[src/rtl/gearbox_upsizing_2x.sv]
// Width-doubling stream gearbox: packs two W-bit input beats into one 2W-bit word.
// The first beat of each pair lands in the low half of the output word.
module gearbox_upsizing_2x #(
    parameter int unsigned W = 40
) (
    input  logic           aclk,
    input  logic           aresetn,
    input  logic [W-1:0]   in_tdata,
    input  logic           in_tvalid,
    output logic           in_tready,
    output logic [2*W-1:0] out_tdata,
    output logic           out_tvalid,
    input  logic           out_tready
);

    typedef enum logic {
        EMPTY = 1'b0,
        HALF  = 1'b1
    } state_t;

    state_t         state;
    logic [W-1:0]   lo_reg;
    logic           in_fire;

    // Only a second beat needs the output register, so a first beat is always welcome.
    assign in_tready = (state == EMPTY) || !out_tvalid || out_tready;
    assign in_fire   = in_tvalid && in_tready;

    always_ff @(posedge aclk or negedge aresetn) begin
        if (!aresetn) begin
            state      <= EMPTY;
            lo_reg     <= '0;
            out_tdata  <= '0;
            out_tvalid <= 1'b0;
        end else begin
            if (out_tvalid && out_tready) begin
                out_tvalid <= 1'b0;
            end
            // A second-beat load overrides the clear above, keeping the stream bubble-free.
            if (in_fire) begin
                case (state)
                    EMPTY: begin
                        lo_reg <= in_tdata;
                        state  <= HALF;
                    end
                    HALF: begin
                        out_tdata  <= {in_tdata, lo_reg};
                        out_tvalid <= 1'b1;
                        state      <= EMPTY;
                    end
                    default: state <= EMPTY;
                endcase
            end
        end
    end

endmodule
[config.mk]
export PLATFORM = asap7
export DESIGN_NAME = gearbox_upsizing_2x
export DESIGN_NICKNAME = d
export VERILOG_FILES = /design/src/rtl/gearbox_upsizing_2x.sv
export SDC_FILE = /design/constraint.sdc
export NUM_CORES = 1
export LEC_CHECK = 0
export BUFFER_PORTS_ARGS = -buffer_cell BUFx2_ASAP7_75t_R
export CORE_MARGIN = 2.5
export CORE_UTILIZATION = 40
export CORNER = BC
export DETAILED_ROUTE_END_ITERATION = 10
export SYNTH_ARGS = -nofsm -noshare
export SYNTH_HDL_FRONTEND = slang
export SYNTH_SLANG_ARGS = --single-unit
[constraint.sdc]
# times in ps, capacitances in fF
create_clock -name aclk -period 270 [get_ports aclk]
set_clock_uncertainty 10 [all_clocks]
set_input_delay 13.5 -clock aclk [delete_from_list [all_inputs] [get_ports aclk]]
set_output_delay 13.5 -clock aclk [all_outputs]
set_load 5 [all_outputs]
* Word level (Yosys, flattened, before mapping) *
Cells that the tools add are included.

word-level totals
  bits in registers = 122
  bits of input ports = 44
  output and inout bits = 82

operators by class
  multiplexer cells = 4
  bitwise gates (word level) = 1
  reductions and logical operators = 7

operators with widths
  kind                 number
  $reduce_and A2 Y1    2
  $mux W1              3
  $logic_and A1 B1 Y1  2
  $logic_or A1 B1 Y1   2
  $pmux W1 S2          1
  $logic_not A1 Y1     1
  $not A1 Y1           1

* Longest topological paths before layout *
Gate-level depths: netlist of run 1.

  depth in word-level cells = 5
  depth in mapped cells = 5
  depth with buffers taken out = 3

* Least setup slack after synthesis of run 1 *
No wires, ideal clock.

  path type = reg2reg
  start = register out_tvalid
  end = register state
  library setup time = 14.7 ps
  data arrival time = 140.3 ps
  data required time = 245.3 ps
  path slack = 105.0 ps
  stages on the path, launching flop included = 6
  path through = DFFASRHQNx1 > OR2x2 > BUFx6f > NAND3x2 > BUFx6f > OA21x2

on the way
  cells in the longest elaborated chain, start to end = 4

ends and longest elaborated chain
  what                              RTL line  RTL
  from (decl)                       12        output logic out_tvalid,
  from (signal assigned)            34        out_tvalid <= 1'b0;
  from (signal assigned)            37        out_tvalid <= 1'b0;
  from (signal assigned)            48        out_tvalid <= 1'b1;
  $logic_not A1 Y1                  26        assign in_tready = (state == EMPTY) || !out_tvalid || out_tready;
  $logic_or A1 B1 Y1 (2 in series)  26
  $logic_and A1 B1 Y1               27        assign in_fire = in_tvalid && in_tready;
  to (signal assigned)              31        state <= EMPTY;
  to (signal assigned)              44        state <= HALF;
  to (signal assigned)              49        state <= EMPTY;
  to (decl)                         21        state_t state;

Every way passes these cells.
A chain may end at the register's enable or synchronous reset.

* Worst setup path after layout of run 1 *
  start = register state
  end = register out_tdata[68]

on the way
  cells in the longest elaborated chain, start to end = 5

ends and longest elaborated chain
  what                              RTL line  RTL
  $not A1 Y1                        -
  $logic_or A1 B1 Y1 (2 in series)  26
  $logic_and A1 B1 Y1               27
  $reduce_and A2 Y1 (no line) *     -
  to (signal assigned)              47        out_tdata <= {in_tdata, lo_reg};
  to (decl)                         11        output logic [2*W-1:0] out_tdata,

Every way passes the cells marked *; elsewhere a longest branch is shown, timed or not.

==> impl_metrics.env, run 1 <==
export IMPL_relSlewSlack=0.498
export IMPL_leakagePower_nw=50.7
export IMPL_clkTransAtPathRegs_ps=10
export IMPL_cts_sinks=122
export IMPL_synth_ff_type="DFFASRHQNx1"
export IMPL_finalSetupViolCount=0
export IMPL_p_per_area_nw_per_um2=28000
export IMPL_synthToLayoutAreaGrowth_pct=42.3
export IMPL_grt_pass1_wl_um=3070
export IMPL_synthCells=495
export IMPL_routed_via_density=6.07
export IMPL_place_ws_ps=69.2
export IMPL_final_setup_worst_slack_ps=51.4
export IMPL_port_buffers=125
export IMPL_largest_reg_flops=80
export IMPL_hold_viol=1
export IMPL_ios=126
export IMPL_rsz0062_at_grt="no"
export IMPL_end_kind="flip-flop"
export IMPL_postCtsHoldBufs=170
export IMPL_criticalPathCategory="flip-flop to flip-flop"
export IMPL_numCtsBuffers=17
export IMPL_num_vias=6170
export IMPL_violations="negative hold slack"
export IMPL_max_slew_worst_pin_slew_ps=161
export IMPL_fillers=1029
export IMPL_drive_gt1_frac=0.420
export IMPL_status="complete, but fails checks"
export IMPL_wl_m4_um=190
export IMPL_route_layer_m2_wl_um=744
export IMPL_grtUsageTotal=0.0653
export IMPL_async_flop_share=1.00
export IMPL_fin_total_pwr_mw=3.12
export IMPL_root_buffer="BUFx4"
export IMPL_clock_fmax_mhz=4580
export IMPL_fp_dieH_um=19.0
export IMPL_slew_violations=0
export IMPL_coreArea_sq_um=192
export IMPL_whs_ps=-5.14
export IMPL_min_path_cells=4
export IMPL_htreeDepth=4
export IMPL_cts_tree="built"
export IMPL_nets=947
export IMPL_finalSetupTns_ps=0
export IMPL_synthDistinctLibCells=17
export IMPL_grt_pass1_vias=5790
export IMPL_diodes=0
export IMPL_post_cts_resized=0
export IMPL_drt_iter0_drc=184
export IMPL_drt_pass1_iterations=4
export IMPL_holdCritPathClass="input pin to flip-flop"
export IMPL_ir_drop_uv=6820
export IMPL_drc_errors=0
export IMPL_clockBufferDepth=2
export IMPL_start_util=0.409
export IMPL_syn_area_sq_um=78.4
export IMPL_hpwlAfterDp_um=1260
export IMPL_drt_wirelength_per_cell_um=1.90
export IMPL_final_util=0.581
export IMPL_grt_max_degree=82
export IMPL_post_cts_repair_setup_buffers=0
export IMPL_dp_cells=814
export IMPL_yosys_warnings=1
export IMPL_gp_congestion=0.538
export IMPL_clock_latency_ps=60
export IMPL_reg2reg_depth=5
export IMPL_syn_area_per_cell_sq_um=0.158
export IMPL_cp_data_arrival_time_ps=254
export IMPL_dieArea_sq_um=361
export IMPL_drt_total_wl_um=1930
export IMPL_fin_crit_sh=0.809
export IMPL_die_w_um=19.0
export IMPL_postSynthRegisterBits=122
export IMPL_ant_nets=0
export IMPL_stdcell_count=1017
export IMPL_synth_seq_area_share=0.590
export IMPL_row_count=51
export IMPL_fin_crit_ps=219
export IMPL_maxCapViolCount=0
export IMPL_route_m3_wl_um=911
export IMPL_cp_max_fo=54
export IMPL_critPathLaunchType="flip-flop"
export IMPL_crit_required_ps=305
export IMPL_overflow=0
## cells in the final DEF, fill, tap and decap left out, drive strengths merged, types with 40 or more instances in the layout
cell type  count
BUF          337
DFFASRHQN    122
TIEHI        122
INV           88
AND4          80
AO21          79
AOI21         41
NOR2          40
## metal layers
layer,track usage,up-vias,part of all wire
M6,0,0,0
M2,0.142,3393,0.38
M3,0.125,353,0.47
M7,0,-,0
M1,-,2345,-
M4,0.0292,79,0.098
M5,0.0241,0,0.044
## worst max-delay path, stage by stage, from the launching register on
cell and delay [ps]:
DFFASRHQNx1 53, INVx2 17, BUFx3 51, AND4x1 35
AO21x1 12, BUFx2 13
## cells in the mapped netlist (9+ instances only)
| cell | instances | area (sq um) |
|---|---|---|
| BUFx6f | 9 | 1.31 |
| DFFASRHQNx1 | 122 | 46.2 |
| AO21x1 | 41 | 3.59 |
| AND4x1 | 80 | 8.16 |
| AO21x2 | 38 | 3.88 |
| BUFx2 | 33 | 2.41 |
| AOI21x1 | 41 | 4.78 |
| INVx1 | 83 | 3.63 |
| NOR2x1 | 40 | 3.50 |
## final cells by class
cell class | count | area [sq um] | share of cell area
repair buffers | 310 | 23.3 | 0.209
inverters | 84 | 3.69 | 0.0331
tie cells | 122 | 5.34 | 0.0478
multi-input cells | 246 | 24.7 | 0.221
clock inverters | 4 | 0.306 | 0.00274
flip-flops and latches | 122 | 46.2 | 0.415
clock buffers | 27 | 5.04 | 0.0452
well taps | 102 | 2.97 | 0.0267
## power breakdown
group	internal (mW)	total, mW	switching (mW)
clock	0.519	0.794	0.276
combinational	0.512	1.19	0.682
sequential	0.975	1.13	0.156
total	2.01	3.12	1.11
## cells by family (layout without fill, tap and decap cells)
family          Yosys count  count (layout)  synth area share
other cells               1             122          0.000558
compound gates          122             122             0.159
buf+inv                 126             425            0.0945
flops                   122             122             0.590
simple gates            124             124             0.156
## metrics by stage
step	hold WS, ps	area (sq um)
CTS	-8.83	111
global placement	13.0	93.7
detailed placement	13.2	93.7
global route	0.542	112
finish	-5.14	112
floorplan	-13.4	83.7
## worst paths after layout
check / startpoint / to / slack, ps
worst max register to register: state / out_tdata[68] / 51
max in group asynchronous: aresetn / lo_reg[17] / 211
min in group asynchronous: aresetn / out_tdata[56] / 3
worst min register to register: out_tdata[1] / out_tdata[1] / 29
worst min-delay path: out_tready / out_tvalid / -5
worst max-delay path: state / out_tdata[68] / 51
Power figures use the tool's default switching activity.
==> inputs of run 2 (changes only) <==
==> constraint.sdc (replaced) <==
# times in ps, capacitances in fF
create_clock -name aclk -period 200 [get_ports aclk]
set_clock_uncertainty 10 [all_clocks]
set_input_delay 10 -clock aclk [delete_from_list [all_inputs] [get_ports aclk]]
set_output_delay 10 -clock aclk [all_outputs]
set_load 5 [all_outputs]
==> impl_metrics.env, run 2 (synthesis gave the netlist of run 1 again) <==
export IMPL_layout_commonest_cell="BUFx2"
export IMPL_cp_max_fo=34
export IMPL_hpwlAfterDp_um=1310
export IMPL_largest_reg_flops=80
export IMPL_leakagePower_nw=53.5
export IMPL_port_buffers=125
export IMPL_start_util=0.409
export IMPL_cts_tree="built"
export IMPL_final_util=0.605
export IMPL_clock_latency_ps=61
export IMPL_cts_sinks=122
export IMPL_critPathLaunchType="flip-flop"
export IMPL_reg2reg_depth=5
export IMPL_seqCellArea_sq_um=46.2
export IMPL_fin_crit_sh=0.970
export IMPL_finalSetupViolCount=0
export IMPL_post_cts_repair_setup_buffers=0
export IMPL_drive_gt1_frac=0.454
export IMPL_coreArea_sq_um=192
export IMPL_grt_pass1_vias=5754
export IMPL_end_kind="flip-flop"
export IMPL_row_count=51
export IMPL_synthToLayoutAreaGrowth_pct=48.0
export IMPL_max_slew_worst_pin_slew_ps=107
export IMPL_nets=1003
export IMPL_cp_data_arrival_time_ps=230
export IMPL_finalSetupTns_ps=0
export IMPL_overflow=0
export IMPL_max_stage_delay_ps=46
export IMPL_ios=126
export IMPL_routed_via_density=5.94
export IMPL_cp_cell_sequence="OR2x2 -> BUFx3 -> AND4x1 -> AO21x2 -> BUFx2"
export IMPL_grt_max_degree=48
export IMPL_fin_crit_ps=194
export IMPL_drt_pass1_iterations=4
export IMPL_min_path_cells=6
export IMPL_root_buffer="BUFx4"
export IMPL_criticalPathCategory="flip-flop to flip-flop"
export IMPL_drt_total_wl_um=2050
export IMPL_dieArea_sq_um=361
export IMPL_gp_congestion=0.540
export IMPL_fillers=1019
export IMPL_ir_drop_uv=8940
export IMPL_slew_violations=0
export IMPL_diodes=0
export IMPL_clockBufferDepth=2
export IMPL_clock_fmax_mhz=5150
export IMPL_drt_wirelength_per_cell_um=1.91
export IMPL_die_w_um=19.0
export IMPL_relSlewSlack=0.665
export IMPL_multiInputGateArea_sq_um=24.7
export IMPL_maxCapViolCount=0
export IMPL_fp_dieH_um=19.0
export IMPL_p_per_area_nw_per_um2=37200
export IMPL_grt_pass1_wl_um=3090
export IMPL_drt_iter0_drc=150
export IMPL_numCtsBuffers=17
export IMPL_rsz0062_at_grt="no"
export IMPL_whs_ps=1.20
export IMPL_ant_nets=0
export IMPL_crit_required_ps=236
export IMPL_layout_common_cells="BUFx2, DFFASRHQNx1, TIEHIx1"
export IMPL_htreeDepth=4
export IMPL_hold_viol=0
export IMPL_num_vias=6377
export IMPL_cpMaxStageDelayCell="DFFASRHQNx1"
export IMPL_status="complete, no violations"
export IMPL_clkTransAtPathRegs_ps=11
export IMPL_grtUsageTotal=0.0657
export IMPL_holdCritPathClass="input pin to flip-flop"
export IMPL_drc_errors=0
run 2: timing repair:
action	CTS	global route
endpoints found under the hold margin	240	79
setup endpoints to repair	0	0
hold buffers	172	50
gates resized for setup	0	0
run 2: where the power goes:
group	total, mW	switching (mW)	internal, mW
sequential	1.53	0.213	1.32
combinational	1.67	0.939	0.731
clock	1.12	0.373	0.748
total	4.32	1.52	2.79
run 2: routing by layer:
metal / wire length, um / up-vias / part of all wire / track usage
M6: 0 / 0 / 0 / 0
M2: 747 / 3456 / 0.36 / 0.143
M7: 0 / - / 0 / 0
M5: 102 / 2 / 0.050 / 0.0255
M1: - / 2458 / - / -
M4: 219 / 91 / 0.11 / 0.0283
M3: 984 / 370 / 0.48 / 0.126
run 2: path summary, 6_finish.rpt:
kind | start | to | slack (ps)
max | out_tvalid | out_tdata[56] | 6
min | in_tdata[1] | out_tdata[41] | 1
max reg2reg | out_tvalid | out_tdata[56] | 6
min reg2reg | out_tdata[1] | out_tdata[1] | 30
max in group asynchronous | aresetn | out_tdata[5] | 100
min in group asynchronous | aresetn | lo_reg[18] | 8
run 2: cell type report:
| class | count | area share |
|---|---|---|
| timing repair buffer | 366 | 0.237 |
| clock buffer | 29 | 0.0466 |
| tie | 122 | 0.0460 |
| clock inverter | 3 | 0.00189 |
| sequential | 122 | 0.399 |
| multi-input combinational | 246 | 0.213 |
| inverter | 84 | 0.0318 |
| tap | 102 | 0.0256 |
run 2: through the flow:
stage / power (mW) / worst slack, ps / instances / instance area (sq um)
2_1_floorplan: 2.61 / 35.0 / 616 / 83.7
3_3_place_gp: 3.00 / 28.0 / 820 / 94.2
3_5_place_dp: 3.01 / 24.2 / 820 / 94.2
4_1_cts: 4.32 / 12.5 / 1024 / 112
5_1_grt: 4.46 / 1.87 / 1074 / 116
6_report: 4.32 / 5.97 / 1074 / 116
run 2: critical path, delay by kind of cell, from the launching register on:
family                 cells  cell delay (ps)
AND/OR/NAND/NOR            2               52
buffers and inverters      2               46
flip-flops                 1               46
AO/OA/AOI/OAI              1               14
